==> config.mk <==
export PLATFORM = asap7
export DESIGN_NAME = turn_ctrl_nplayer_flat
export DESIGN_NICKNAME = d
export VERILOG_FILES = /design/src/rtl/turn_ctrl_nplayer_if.sv /design/src/rtl/turn_ctrl_nplayer.sv /design/src/flat_wrapper.sv
export SDC_FILE = /design/constraint.sdc
export NUM_CORES = 1
export LEC_CHECK = 0
export BUFFER_PORTS_ARGS = -buffer_cell BUFx2_ASAP7_75t_R
export CORE_MARGIN = 2.5
export CORE_UTILIZATION = 63
export CORNER = WC
export DETAILED_ROUTE_END_ITERATION = 7
export PLACE_DENSITY_LB_ADDON = 0.12
export RECOVER_POWER = 50
export SLEW_MARGIN = 20
export SYNTH_ARGS = -nofsm -noshare
export SYNTH_HDL_FRONTEND = slang
export SYNTH_SLANG_ARGS = --single-unit
==> constraint.sdc <==
# times in ps, capacitances in fF
create_clock -name clk -period 950 [get_ports clk]
set_clock_uncertainty 5 [all_clocks]
set_input_delay 190 -clock clk [delete_from_list [all_inputs] [get_ports clk]]
set_output_delay 190 -clock clk [all_outputs]
set_load 5 [all_outputs]
==> src/rtl/turn_ctrl_nplayer_if.sv <==
// Move-entry / checker / display bundle for the N-player turn controller.
// The slave side is the controller; the master side is its environment.
interface turn_ctrl_nplayer_if #(
  parameter int NUM_CELLS = 9,
  parameter int CELL_W    = 4,
  parameter int PID_W     = 2
);
  logic                       start;
  logic                       move_valid;
  logic [CELL_W-1:0]          move;
  logic                       eval_done;
  logic [1:0]                 outcome;
  logic                       eval_req;
  logic                       move_accept;
  logic                       move_reject;
  logic                       timeout_skip;
  logic [NUM_CELLS*PID_W-1:0] board;
  logic [PID_W-1:0]           cur_player;
  logic [CELL_W-1:0]          moves_made;
  logic                       game_over;
  logic [PID_W-1:0]           winner;
  logic                       is_tie;

  modport master (
    output start, move_valid, move, eval_done, outcome,
    input  eval_req, move_accept, move_reject, timeout_skip,
    input  board, cur_player, moves_made, game_over, winner, is_tie
  );

  modport slave (
    input  start, move_valid, move, eval_done, outcome,
    output eval_req, move_accept, move_reject, timeout_skip,
    output board, cur_player, moves_made, game_over, winner, is_tie
  );
endinterface

==> src/rtl/turn_ctrl_nplayer.sv <==
// N-player turn controller: owns the board, checks moves, rotates turns,
// forfeits idle turns and hands win/tie evaluation to an external checker.
module turn_ctrl_nplayer #(
  parameter int NUM_CELLS      = 9,
  parameter int CELL_W         = 4,
  parameter int NUM_PLAYERS    = 2,
  parameter int PID_W          = 2,
  parameter int TIMEOUT_CYCLES = 1000,
  parameter int TMR_W          = 16
) (
  input logic clk,
  input logic rst,
  turn_ctrl_nplayer_if.slave bus
);

  typedef enum logic [1:0] {
    IDLE, WAIT_MOVE, EVAL, DONE
  } state_t;

  state_t state, state_nx;

  logic [NUM_CELLS*PID_W-1:0] board_q, board_nx;
  logic [PID_W-1:0] player_q, player_nx;
  logic [PID_W-1:0] winner_q, winner_nx;
  logic [PID_W-1:0] next_pid;
  logic [CELL_W-1:0] moves_q, moves_nx;
  logic [TMR_W-1:0] timer_q, timer_nx;
  logic tie_q, tie_nx;
  logic acc_q, acc_nx;
  logic rej_q, rej_nx;
  logic skip_q, skip_nx;
  logic legal;
  logic expire;

  // Legal means in range 1..NUM_CELLS and the addressed cell is empty.
  always_comb begin
    legal = 1'b0;
    for (int k = 1; k <= NUM_CELLS; k++) begin
      if (bus.move == CELL_W'(k) &&
          board_q[(k-1)*PID_W +: PID_W] == '0)
        legal = 1'b1;
    end
  end

  assign next_pid = (player_q == PID_W'(NUM_PLAYERS)) ?
                    PID_W'(1) : player_q + 1'b1;

  assign expire = (TIMEOUT_CYCLES != 0) &&
                  (timer_q == TMR_W'(TIMEOUT_CYCLES - 1));

  always_comb begin
    state_nx  = state;
    board_nx  = board_q;
    player_nx = player_q;
    winner_nx = winner_q;
    moves_nx  = moves_q;
    timer_nx  = timer_q;
    tie_nx    = tie_q;
    acc_nx    = 1'b0;
    rej_nx    = 1'b0;
    skip_nx   = 1'b0;
    unique case (state)
      IDLE: begin
        board_nx  = '0;
        player_nx = PID_W'(1);
        if (bus.start) begin
          state_nx = WAIT_MOVE;
          timer_nx = '0;
        end
      end
      WAIT_MOVE: begin
        timer_nx = timer_q + 1'b1;
        if (bus.move_valid && legal) begin
          for (int k = 1; k <= NUM_CELLS; k++) begin
            if (bus.move == CELL_W'(k))
              board_nx[(k-1)*PID_W +: PID_W] = player_q;
          end
          moves_nx = moves_q + 1'b1;
          acc_nx   = 1'b1;
          state_nx = EVAL;
        end else begin
          rej_nx = bus.move_valid;
          if (expire) begin
            skip_nx   = 1'b1;
            player_nx = next_pid;
            timer_nx  = '0;
          end
        end
      end
      EVAL: begin
        if (bus.eval_done) begin
          if (bus.outcome == 2'd1) begin
            state_nx  = DONE;
            winner_nx = player_q;
          end else if (bus.outcome == 2'd2 ||
                       moves_q == CELL_W'(NUM_CELLS)) begin
            state_nx  = DONE;
            tie_nx    = 1'b1;
            winner_nx = '0;
          end else begin
            state_nx  = WAIT_MOVE;
            player_nx = next_pid;
            timer_nx  = '0;
          end
        end
      end
      DONE: begin
        if (bus.start) begin
          state_nx  = WAIT_MOVE;
          board_nx  = '0;
          moves_nx  = '0;
          player_nx = PID_W'(1);
          winner_nx = '0;
          tie_nx    = 1'b0;
          timer_nx  = '0;
        end
      end
      default: state_nx = IDLE;
    endcase
  end

  always_ff @(posedge clk) begin
    if (rst) begin
      state    <= IDLE;
      board_q  <= '0;
      player_q <= PID_W'(1);
      winner_q <= '0;
      moves_q  <= '0;
      timer_q  <= '0;
      tie_q    <= 1'b0;
      acc_q    <= 1'b0;
      rej_q    <= 1'b0;
      skip_q   <= 1'b0;
    end else begin
      state    <= state_nx;
      board_q  <= board_nx;
      player_q <= player_nx;
      winner_q <= winner_nx;
      moves_q  <= moves_nx;
      timer_q  <= timer_nx;
      tie_q    <= tie_nx;
      acc_q    <= acc_nx;
      rej_q    <= rej_nx;
      skip_q   <= skip_nx;
    end
  end

  assign bus.eval_req     = (state == EVAL);
  assign bus.game_over    = (state == DONE);
  assign bus.move_accept  = acc_q;
  assign bus.move_reject  = rej_q;
  assign bus.timeout_skip = skip_q;
  assign bus.board        = board_q;
  assign bus.cur_player   = player_q;
  assign bus.moves_made   = moves_q;
  assign bus.winner       = winner_q;
  assign bus.is_tie       = tie_q;

endmodule

==> src/flat_wrapper.sv <==
// flat-port wrapper written by rule: the top's interface ports become plain ports
module turn_ctrl_nplayer_flat 
#(
  parameter int NUM_CELLS      = 9,
  parameter int CELL_W         = 4,
  parameter int NUM_PLAYERS    = 2,
  parameter int PID_W          = 2,
  parameter int TIMEOUT_CYCLES = 1000,
  parameter int TMR_W          = 16
)
  (clk, rst, bus_start, bus_move_valid, bus_move, bus_eval_done, bus_outcome, bus_eval_req, bus_move_accept, bus_move_reject, bus_timeout_skip, bus_board, bus_cur_player, bus_moves_made, bus_game_over, bus_winner, bus_is_tie);
  turn_ctrl_nplayer_if #(.NUM_CELLS(NUM_CELLS), .CELL_W(CELL_W), .PID_W(PID_W)) bus_i ();
  input logic clk;
  input logic rst;
  input wire logic [$bits(bus_i.start)-1:0] bus_start;
  input wire logic [$bits(bus_i.move_valid)-1:0] bus_move_valid;
  input wire logic [$bits(bus_i.move)-1:0] bus_move;
  input wire logic [$bits(bus_i.eval_done)-1:0] bus_eval_done;
  input wire logic [$bits(bus_i.outcome)-1:0] bus_outcome;
  output wire logic [$bits(bus_i.eval_req)-1:0] bus_eval_req;
  output wire logic [$bits(bus_i.move_accept)-1:0] bus_move_accept;
  output wire logic [$bits(bus_i.move_reject)-1:0] bus_move_reject;
  output wire logic [$bits(bus_i.timeout_skip)-1:0] bus_timeout_skip;
  output wire logic [$bits(bus_i.board)-1:0] bus_board;
  output wire logic [$bits(bus_i.cur_player)-1:0] bus_cur_player;
  output wire logic [$bits(bus_i.moves_made)-1:0] bus_moves_made;
  output wire logic [$bits(bus_i.game_over)-1:0] bus_game_over;
  output wire logic [$bits(bus_i.winner)-1:0] bus_winner;
  output wire logic [$bits(bus_i.is_tie)-1:0] bus_is_tie;
  assign bus_i.start = bus_start;
  assign bus_i.move_valid = bus_move_valid;
  assign bus_i.move = bus_move;
  assign bus_i.eval_done = bus_eval_done;
  assign bus_i.outcome = bus_outcome;
  assign bus_eval_req = bus_i.eval_req;
  assign bus_move_accept = bus_i.move_accept;
  assign bus_move_reject = bus_i.move_reject;
  assign bus_timeout_skip = bus_i.timeout_skip;
  assign bus_board = bus_i.board;
  assign bus_cur_player = bus_i.cur_player;
  assign bus_moves_made = bus_i.moves_made;
  assign bus_game_over = bus_i.game_over;
  assign bus_winner = bus_i.winner;
  assign bus_is_tie = bus_i.is_tie;
  turn_ctrl_nplayer #(.NUM_CELLS(NUM_CELLS), .CELL_W(CELL_W), .NUM_PLAYERS(NUM_PLAYERS), .PID_W(PID_W), .TIMEOUT_CYCLES(TIMEOUT_CYCLES), .TMR_W(TMR_W)) u_core (.clk(clk), .rst(rst), .bus(bus_i));
endmodule
==> results, run 1 <==
- In this run the worst path has a maximum fanout of 11.
- The final count of pins violating max slew is 0.
- The overall routed net length is roughly 820 µm.
- The switching power share of the total is 0.423.
- The global-route wire length before repair is approximately 1.3 mm.
- In this run, the number of DRC markers left after iteration 0 of detailed routing was 87.
- From left edge to right edge, the die measures 13.1 µm.
- VDD sags by at most 0.00105 V.
- In this run, CTS created clock tree buffers numbering 5.
- STA classifies the critical path endpoint as an output pin.
- Once layout is complete, the cells apart from fillers number around 440.
- Setup repair after global routing left no endpoint under its margin.
- The number of instances in the placed design is roughly 430.
- Compared with the post-synthesis result, the final layout area differs by 9.76%.
- The HPWL after detailed placement is between 600 and 700 µm.
- CTS built an H-tree with a depth of 2.
- The internal cell power is ~93 µW.
- Among the stages of the critical path, the cell type that occurs most often is INVx1_ASAP7_75t_R.
- The die area is between 150 and 200 µm².
- The via count normalized by instance count is 7.14.
- The category of the most critical setup path is reg -> out.
- The DRC violation count after routing is 0.
- The slew of the pin with the lowest slew margin is approximately 230 ps.
- The post-CTS setup buffer count is 0.
- By area the synthesized netlist is led by DFFHQNx1_ASAP7_75t_R, OA211x2_ASAP7_75t_R, INVx1_ASAP7_75t_R.
- After detailed routing, the average wire length per cell comes to 1.89 µm.
- In the layout the commonest cells are INVx1_ASAP7_75t_R, BUFx2_ASAP7_75t_R, DFFHQNx1_ASAP7_75t_R.
- The relative max-transition margin is 0.288.
- The first-pass iteration count of the detailed router is 3.
- The setup violation total in the final timing report is 0.
- Summed over all cells, the static leakage comes to approximately 0.6 µW.
- The most common cell after layout, fill and taps aside is INVx1_ASAP7_75t_R.
- The largest total area in the synthesized netlist belongs to DFFHQNx1_ASAP7_75t_R.
- The relative contribution of sequential cells to total power is 0.401.
- Data on the critical path is required at its endpoint by ~760 ps.
- TritonCTS built the clock tree.
- In the global route stage, overall resource usage came out at 0.0568.
- The root buffer cell chosen for the clock tree is BUFx2_ASAP7_75t_R.
- Across all layers, the routed design uses 3111 vias.
- The worst min-delay path category is reg -> reg.
- The analysis attributes to net switching a power of ~70 µW.
- The number of distinct library cell variants in the gate-level netlist after synthesis is 36.
- The hold path startpoint is u_core.bus.is_tie.
- The count of final hold-check violations was 0.
- The count of warnings emitted by yosys is 1.
- The area of the core is 63.4 µm².
- The fraction of final layout cells with drive strength greater than 1 is 0.347.
- Adding up every negative setup slack in the final design gives 0 ps.
- The relative contribution of combinational cells to total power is 0.468.
- The largest net degree at the start of global routing is 40.
- The final critical-path required period is slightly below 600 ps.
- The largest single stage delay on the critical path is approximately 150 ps.
- The overall overflow remaining after global route is 0.
- The total power per unit cell area is between 3000 and 4000 nW/µm².
- The number of primary I/O pins is 43.
- The floorplan has 29 rows.
- The run finished with clean final reports.
- The most critical setup path has its startpoint at u_core.state[1].
- The number of maximum-capacitance violations is 0.
- The final worst-path cycle share is 0.614.
- The share of total power in the clock network is 0.131.
- The data arrival time of the worst path is about 390 ps.
- The part of the Yosys area used for sequential elements is 0.335.
- Synthesis produced a netlist whose cell count is between 300 and 400.
- The synthesized area per cell is about 0.12 µm².
- Clock-pin slew was measured on the worst setup and hold paths at between 60 and 70 ps.
- Walking the worst path, the cells encountered are INVx1, NAND2x1, INVx1, BUFx2.
- Measured along the y axis, the die boundary spans around 13 µm.
- The critical path's slowest cell is DFFHQNx1_ASAP7_75t_R.
- The number of hold buffers added after CTS was 0.
- The number of port buffers is 42.
- The fraction of synthesis flops using an asynchronous set or reset pin is 0.
- In this run the remaining antenna-violating nets after routing total 0.
- Routability-driven placement finished with a final weighted congestion of around 0.57.
- The longest clock path from root to sink contains 2 buffers.
- The maximum clock rate is ~1700 MHz.
- The clock network latency to the later pin of the worst-skew pair is roughly 88 ps.
- The tree built by TritonCTS fans out to 48 sinks.
- The diode insertion count for antenna repair is 0.
- For this run, the share of the core covered by cells in the final layout is 0.724.
- STA classifies the critical path startpoint as a register.
- The via count of the first global-routing pass is 2810.
- The net count of the mapped netlist is ~350.
- The startpoint of the lowest-slack register-to-register path is u_core.state[0].
- The flip-flop and latch count after synthesis is between 40 and 50.
- The most used flip-flop cell after synthesis is DFFHQNx1_ASAP7_75t_R.
- Of the post-synthesis cell area, the dominant cell type holds 0.335.
- The final layout contains about 390 nets.
- The quantity of gates resized following cts is 0.
- For this configuration, the core starts out at a cell density of 0.659.
- The post-synthesis instance area is ~42 µm².
## layout make-up
class	instances	area, µm²
clock buffer	5	0.365
clock inverter	3	0.219
fill	377	17.5
inverter	55	2.42
multi-input combinational	221	23.7
sequential	48	14.0
tap	58	1.69
timing repair buffer	46	3.50
## metal layers
metal	wire length, µm	vias up	GRT usage	part of all wire
M6	0	0	0	0
M1	-	1269	-	-
M3	370	155	0.0997	0.45
M7	0	-	0	0
M5	26	2	0.0151	0.032
M4	72	31	0.0221	0.087
M2	354	1654	0.140	0.43
## power by group through the flow
stage                     clock [µW]  combinational (µW)  sequential (µW)
after global routing            22.8                79.4             65.4
final                           21.3                75.6             64.9
after floorplan                    0                67.9             64.4
after global placement             0                74.5             67.0
after detailed placement           0                75.3             67.1
after CTS                       21.5                75.7             65.0
## registers in the layout, indices dropped and copies added, names as in the netlist
register / count
u_core.bus.board: 18
u_core.bus.cur_player: 2
u_core.bus.is_tie: 1
u_core.bus.move_accept: 1
u_core.bus.move_reject: 1
u_core.bus.moves_made: 4
u_core.bus.timeout_skip: 1
u_core.bus.winner: 2
u_core.state: 2
u_core.timer_q: 16
## cell usage after synthesis, types with 4 or more instances
cell type / count
INVx1_ASAP7_75t_R: 52
DFFHQNx1_ASAP7_75t_R: 48
NOR2x1_ASAP7_75t_R: 26
OA211x2_ASAP7_75t_R: 25
AO21x1_ASAP7_75t_R: 23
OA21x2_ASAP7_75t_R: 15
AND3x1_ASAP7_75t_R: 14
BUFx2_ASAP7_75t_R: 14
OAI21x1_ASAP7_75t_R: 14
OR3x1_ASAP7_75t_R: 12
AND2x2_ASAP7_75t_R: 11
NAND2x1_ASAP7_75t_R: 9
OR4x1_ASAP7_75t_R: 9
AND5x1_ASAP7_75t_R: 7
AOI211x1_ASAP7_75t_R: 7
AOI21x1_ASAP7_75t_R: 7
OR5x1_ASAP7_75t_R: 6
XNOR2x2_ASAP7_75t_R: 6
AND4x1_ASAP7_75t_R: 5
OR2x2_ASAP7_75t_R: 4
## worst paths after layout
check / endpoint / slack [ps] / cells after the start
max: bus_eval_req / 367 / 4
min: u_core.bus.is_tie / 79 / 1
max reg2reg: u_core.bus.board[0] / 368 / 6
min reg2reg: u_core.bus.is_tie / 79 / 1
## kinds of logic after synthesis
kind of cell | after synthesis | share of synthesized area
flops | 48 | 0.335
simple gates | 112 | 0.256
xor+xnor | 8 | 0.0310
compound gates | 100 | 0.277
fa+ha+maj | 1 | 0.00314
buf+inv | 74 | 0.0980
## critical path, delay by kind of cell, from the launching register on
family / cells / cell delay, ps
AND/OR/NAND/NOR: 1 / 45
buffers and inverters: 3 / 110
flip-flops: 1 / 146
## per-stage QoR
step	cell area, µm²	hold WS [ps]	setup WS [ps]	power [µW]
final	45.9	79.1	367	162
after global routing	45.9	83.7	341	168
after CTS	45.7	80.8	364	162
after detailed placement	45.1	82.4	283	142
after global placement	45.1	81.2	291	142
after floorplan	41.8	78.2	398	132
(Power assumes the default switching activity.)
==> run 2: changes to the inputs <==
- ABC_AREA: not set -> 1
- CORE_UTILIZATION: 63 -> 54
- clock period: 950 -> 510 ps (I/O delays scaled with it)
==> run 2 against run 1 <==
  * Combinational power rose to 3.2 times the previous value
  * Final area up 18%
  * Register-to-register slack worse by 340 ps
  * Global-route usage down 0.34 points
  * Utilization down 9.5 points
  * Wire length up 11%
  * Final cell count up 18%
  * Die area up 21%
  * Critical path type is now reg -> reg
  * Largest cell class unchanged
==> results, run 2 <==
- The clock tree from TritonCTS is built.
- In the layout the commonest cells are INVx1_ASAP7_75t_R, BUFx2_ASAP7_75t_R, DFFHQNx1_ASAP7_75t_R.
- STA classifies the critical path endpoint as a register.
- The violation count after the first detailed-routing iteration was 36 (-59%).
- The maximum clock rate is ~2100 MHz.
- The count of nets left with antenna violations after detail routing came to 0 (unchanged).
- The number of maximum-capacitance violations came to 0 (unchanged).
- The starting density of the core is 0.562 (-0.0978).
- The routed length on M4 is 61 µm (-15%).
- The setup violation total in the final timing report is 0 (unchanged).
- The count of warnings emitted by yosys is 1 (unchanged).
- The largest net degree at the start of global routing is 23 (-43%).
- The via count normalized by instance count is 6.31 (-12%).
- The final count of pins violating max slew is 0 (unchanged).
- The total half-perimeter wirelength after legalization and detailed placement is 753 µm (+23%).
- The flip-flop and latch count after synthesis is 48 (unchanged).
- The utilization after layout is 0.628 (-0.0952).
- The synthesized design spends more area on one cell type than any other, namely DFFHQNx1_ASAP7_75t_R.
- The post-synthesis cell count came to 395 (+15%).
- The slew of the pin with the lowest slew margin came to 212 ps (-15.7 ps).
- The run finished with clean final reports.
- The number of clock sinks is 48 (unchanged).
- The relative max-transition margin was 0.337 (+0.0490).
- The fraction of final layout cells with drive strength greater than 1 is 0.289 (-0.0573).
- The critical path is of the reg -> reg type.
- The DRC violation count after routing is 0 (unchanged).
- The data arrival time of the worst path was 538 ps (+150 ps).
- The commonest cells after synthesis are INVx1_ASAP7_75t_R, DFFHQNx1_ASAP7_75t_R, NOR2x1_ASAP7_75t_R.
- The number of distinct library cell variants in the gate-level netlist after synthesis is 32 (-11%).
- The leakage power figure is 0.640 µW (+6.7%).
- The synthesized area per cell came to 0.123 µm² (+0.58%).
- The chip width was 14.5 µm (+10%).
- The most common cell after layout, fill and taps aside is INVx1_ASAP7_75t_R.
- The final weighted congestion of routability-driven global placement is 0.541 (-5.4%).
- The number of primary I/O pins is 43 (unchanged).
- The die boundary height is 14.5 µm (+10%).
- The count of final hold-check violations is 0 (unchanged).
- The number of instances in the placed design came to 506 (+19%).
- The post-layout instance count excluding filler cells is 514 (+18%).
- The first-pass iteration count of the detailed router came to 2 (-1).
- The minimum hold slack is 31.4 ps (-47.8 ps).
- The flip-flop count of the largest register after layout came to 18 (unchanged).
- The post-synthesis instance area was 48.4 µm² (+16%).
- The area of the core is 86.3 µm² (+36%).
- Sorting the synthesized cells by area gives the leading types as DFFHQNx1_ASAP7_75t_R, NAND3x1_ASAP7_75t_R, OAI21x1_ASAP7_75t_R.
- The die area came to 209 µm² (+21%).
- The maximum count of clock buffers along a single path is 2 (unchanged).
- The number of port buffers is 42 (unchanged).
- The number of clock buffers inserted by TritonCTS is 5 (unchanged).
- The count of nets after finishing is 456 (+18%).
- The most used flip-flop cell after synthesis is DFFHQNx1_ASAP7_75t_R.
- The net count of the mapped netlist is 406 (+15%).
- The overall overflow remaining after global route is 0 (unchanged).
- The combined global-route utilization of all metal layers is 0.0535 (-0.00336).
- The number of filler instances in the final layout is 509 (+35%).
- The M3 wire length is 464 µm (+25%).
- The overall power is 402 µW (+150%).
- The worst min-delay path category is in -> reg.
- The clock-pin slew of the registers on the worst-case setup and hold paths is 63 ps (-6 ps).
- The highest ir drop seen on vdd is 0.00329 V (+210%).
- Setup repair after global routing left no endpoint under its margin.
- The maximum level of the CTS H-tree came to 2 (unchanged).
- The required time of the critical path is 567 ps (-188 ps).
- The number of buffers inserted for hold repair after clock tree synthesis was 0 (unchanged).
- The most critical setup path has its startpoint at u_core.state[0].
- The total power per unit cell area is 7410 nW/µm² (+110%).
- The worst register-to-register path begins at u_core.state[0].
- The cell sitting at the root of the clock tree is a BUFx2_ASAP7_75t_R.
- The vias after detailed routing is 3243 (+4.2%).
- In this run the most critical hold path is launched from rst.
- The worst setup path is launched from a register.
- The global-route wire length before repair came to 1.49 mm (+11%).
- The via count of the first global-routing pass is 3123 (+11%).
- The diode insertion count for antenna repair came to 0 (unchanged).
- The clock network latency to the later pin of the worst-skew pair came to 84 ps (-4 ps).
- The layout-stage area growth over the synthesis result is 11.9%.
- The wire length per cell after detailed routing is 1.78 µm (-5.9%).
- The final critical-path required period is 481 ps.
- The fraction of synthesis flops using an asynchronous set or reset pin is 0 (unchanged).
- The wire length on M2 was 362 µm (+2.3%).
- The area share of the largest cell type after synthesis is 0.289 (-0.0457).
- The post-CTS setup buffer count was 0 (unchanged).
- The part of the Yosys area used for sequential elements is 0.289 (-0.0457).
- The library cell with the highest instance count after synthesis is INVx1_ASAP7_75t_R.
- The overall routed net length is 913 µm (+11%).
- Dividing the final minimum period by the clock period gives 0.943.
- The highest net fanout along the worst path is 17 (+6).
- The final sum of negative setup slack is 0 ps (unchanged).
- The number of cell rows is 34 (+17%).
[run 2: cell count changes after synthesis, sizes merged, moves of 16 or more]
cell / change
NAND3: +35
NAND2: +33
AOI21: +22
OA211: -21
AO21: -17
INV: +17
OAI21: +16
[run 2: where the power goes]
part	switching (µW)	total (µW)	internal, µW	leakage, µW
combinational	160	239	78.9	0.507
sequential	10.7	122	112	0.124
clock	26.6	40.2	13.6	0.00849
total	197	402	204	0.640
[run 2: cell families (layout without fill, tap and decap cells)]
kind of cell	after synthesis	in the layout	share of synthesized area
compound gates	89	89	0.208
xor+xnor	3	3	0.00993
buf+inv	85	136	0.0951
flops	48	48	0.289
simple gates	170	170	0.398
[run 2: layout make-up]
type	instances	area [µm²]	area share
Timing Repair Buffer	56	4.36	0.0804
Inverter	72	3.40	0.0627
Sequential cell	48	14.0	0.258
Multi-Input combinational cell	262	29.8	0.550
Tap cell	68	1.98	0.0366
Clock buffer	8	0.627	0.0116
[run 2: worst paths after layout]
path	to	slack [ps]	depth (start not counted)
hold / removal	u_core.bus.cur_player[1]	31	2
setup reg to reg	u_core.timer_q[8]	29	8
hold reg to reg	u_core.timer_q[2]	92	1
setup / recovery	u_core.timer_q[8]	29	8
[run 2: timing repair]
item,4_1_cts,5_1_grt
setup endpoints to repair,0,1
hold endpoints to repair,0,0
gates resized for setup,0,1
[run 2: metrics by stage]
stage          setup WS (ps)  area [µm²]
5_1_grt                 7.21        54.2
3_5_place_dp            10.6        53.6
2_1_floorplan           30.1        48.4
4_1_cts                 18.8        54.2
3_3_place_gp            13.6        53.6
6_report                29.0        54.2
[run 2: metal layers]
layer / vias to the layer above / track usage / share of wire
M7: - / 0 / 0
M6: 0 / 0 / 0
M5: 0 / 0.0122 / 0.026
M4: 32 / 0.0183 / 0.067
M3: 117 / 0.112 / 0.51
M2: 1724 / 0.115 / 0.40
M1: 1370 / - / -
[run 2: critical path: stages, from the launching register on]
cell and delay [ps]:
DFFHQNx2_ASAP7_75t_R 131, INVx4_ASAP7_75t_R 35, NAND2x2_ASAP7_75t_R 19, BUFx3_ASAP7_75t_R 56, INVx1_ASAP7_75t_R 65, AOI21x1_ASAP7_75t_R 56, NAND2x2_ASAP7_75t_R 40, NAND2x2_ASAP7_75t_R 31
NOR2x1_ASAP7_75t_R 21
==> run 3: changes to the inputs <==
- ABC_AREA: 1 -> not set
- CORE_MARGIN: 2.5 -> 3
- CORE_UTILIZATION: 54 -> 53
- SKIP_LAST_GASP: not set -> 1
==> run 3 against run 2 <==
  * Clock power up 28%
  * Utilization down 0.63 points
  * Count of clock-buffer cells in the layout unchanged
  * Wire length down 5.9%
  * Register-to-register slack better by 3 ps
  * Setup slack better by 2.5 ps
  * Global-route usage down 0.74 points
  * Die area up 5.8%
  * Worst hold slack better by 3.5 ps
  * Maximum frequency up 0.53%
  * First-iteration DRC count down 11%
  * Power down 20%
  * Critical endpoint is now u_core.timer_q[15]
==> results, run 3 (same netlist as run 1, synthesis figures left out) <==
- The overall routed net length was 859 µm (-5.9%).
- The final critical-path required period was 478 ps (-2.54 ps).
- The required time of the critical path was 570 ps (+3 ps).
- The relative contribution of sequential cells to total power is 0.367 (+0.062).
- The run finished with clean final reports.
- The starting density of the core is 0.546 (-0.0150).
- The DRC violation count after routing was 0 (unchanged).
- The via count normalized by instance count is 6.87 (+8.9%).
- The overall overflow remaining after global route is 0 (unchanged).
- The area of the core came to 76.5 µm² (-11%).
- The die area is 221 µm² (+5.8%).
- The slew of the pin with the lowest slew margin is 118 ps (-94.3 ps).
- The number of cell rows is 32 (-5.9%).
- The relative max-transition margin is 0.632 (+0.295).
- The count of nets left with antenna violations after detail routing is 0 (unchanged).
- The number of maximum-capacitance violations is 0 (unchanged).
- The number of clock buffers inserted by TritonCTS is 5 (unchanged).
- The number of port buffers came to 42 (unchanged).
- The setup path with the least slack is of type reg -> reg.
- The layout-stage area growth over the synthesis result is 13.8%.
- The data arrival time of the worst path came to 539 ps (about the same).
- The final sum of negative setup slack is 0 ps (unchanged).
- In the layout the commonest cells are BUFx2_ASAP7_75t_R, INVx1_ASAP7_75t_R, DFFHQNx1_ASAP7_75t_R.
- The relative contribution of combinational cells to total power was 0.473 (-0.122).
- The internal cell power is 193 µW (-5.6%).
- The total power per unit cell area came to 6740 nW/µm² (-9.1%).
- The final non-filler cell area is 47.6 µm² (-12%).
- The total half-perimeter wirelength after legalization and detailed placement is 673 µm (-11%).
- The quantity of gates resized following cts is 0 (unchanged).
- The vias after detailed routing is 3132 (-3.4%).
- The minimum hold slack is 34.8 ps (+3.47 ps).
- The wire length per cell after detailed routing is 1.88 µm (+6.1%).
- The setup violation total in the final timing report was 0 (unchanged).
- The via count of the first global-routing pass was 2862 (-8.4%).
- The maximum count of clock buffers along a single path is 2 (unchanged).
- The number of buffers inserted for hold repair after clock tree synthesis is 0 (unchanged).
- The placed standard-cell area is 46.7 µm² (-13%).
- The chip width is 14.9 µm (+2.8%).
- The clock network latency to the later pin of the worst-skew pair is 86 ps (+2 ps).
- The maximum clock rate is 2090 MHz (+0.53%).
- Setup repair after global routing left no endpoint under its margin.
- The clock tree from TritonCTS is built.
- The post-CTS setup buffer count was 0 (unchanged).
- The share of total power in the clock network came to 0.160 (+0.060).
- The count of nets after finishing is 402 (-12%).
- The first-pass iteration count of the detailed router came to 3 (+1).
- The net switching component of the power is 127 µW (-35%).
- The number of clock sinks is 48 (unchanged).
- The overall power is 321 µW (-20%).
- The combined global-route utilization of all metal layers is 0.0461 (-0.00736).
- The flip-flop count of the largest register after layout came to 18 (unchanged).
- The violation count after the first detailed-routing iteration is 32 (-11%).
- The clock-pin slew of the registers on the worst-case setup and hold paths is 69 ps (+6 ps).
- The final worst-path cycle share is 0.938 (-0.00497).
- The number of primary I/O pins is 43 (unchanged).
- The global-route wire length before repair is 1.39 mm (-7.0%).
- The die boundary height came to 14.9 µm (+2.8%).
- The highest ir drop seen on vdd is 0.00212 V (-36%).
- The leakage power figure is 0.632 µW (-1.2%).
- The fraction of final layout cells with drive strength greater than 1 was 0.378 (+0.0883).
- The count of final hold-check violations is 0 (unchanged).
- The worst setup path is launched from a register.
- The worst min-delay path category is in -> reg.
- The largest net degree at the start of global routing is 26 (+13%).
- The final count of pins violating max slew came to 0 (unchanged).
- STA classifies the critical path endpoint as a register.
- The cell chosen for the clock root is BUFx2_ASAP7_75t_R.
- The diode insertion count for antenna repair was 0 (unchanged).
- The most common cell after layout, fill and taps aside is BUFx2_ASAP7_75t_R.
- The final weighted congestion of routability-driven global placement is 0.541 (about the same).
- The highest net fanout along the worst path is 5 (-12).
- The maximum level of the CTS H-tree is 2 (unchanged).
- The switching power share of the total is 0.397 (-0.0934).
## run 3: power groups by stage
stage,registers (µW),clock network [µW],logic [µW]
floorplan,120,0,126
global placement,122,0,152
detailed placement,122,0,152
CTS,118,52.1,153
global route,119,54.3,160
finish,118,51.4,152
## run 3: worst max-delay path, stage by stage, from the launching register on
cell and delay (ps):
DFFHQNx1_ASAP7_75t_R 106, OR3x1_ASAP7_75t_R 62, OR3x1_ASAP7_75t_R 65, OR4x1_ASAP7_75t_R 76, OR5x1_ASAP7_75t_R 90, XNOR2x1_ASAP7_75t_R 25, AND2x4_ASAP7_75t_R 31
## run 3: final cells by class
class,instances,area [µm²]
Fill cell,438,28.9
Timing Repair Buffer,60,4.67
Inverter,55,2.46
Sequential cell,48,14.0
Clock buffer,8,0.889
Tap cell,64,1.87
Multi-Input combinational cell,221,23.7
## run 3: per-stage QoR
step	std cells	worst slack (ps)	util
after floorplan	343	45.8	-
after global placement	448	18.2	0.611
after detailed placement	448	8.30	0.611
after CTS	456	32.0	0.622
after global routing	456	19.1	0.622
final	456	31.6	0.622
## run 3: routing by layer
| metal | vias up | wire (µm) | track usage |
|---|---|---|---|
| M1 | 1297 | - | - |
| M2 | 1666 | 380 | 0.110 |
| M3 | 143 | 370 | 0.0827 |
| M4 | 26 | 70 | 0.0159 |
| M5 | 0 | 38 | 0.0151 |
| M6 | 0 | 0 | 0 |
| M7 | - | 0 | 0 |
## run 3: final timing paths
kind | start | to | slack [ps] | cells after the start
worst max-delay path | u_core.timer_q[1] | u_core.timer_q[15] | 32 | 6
worst min-delay path | rst | u_core.bus.is_tie | 35 | 2
worst max register to register | u_core.timer_q[1] | u_core.timer_q[15] | 32 | 6
worst min register to register | u_core.bus.is_tie | u_core.bus.is_tie | 81 | 1
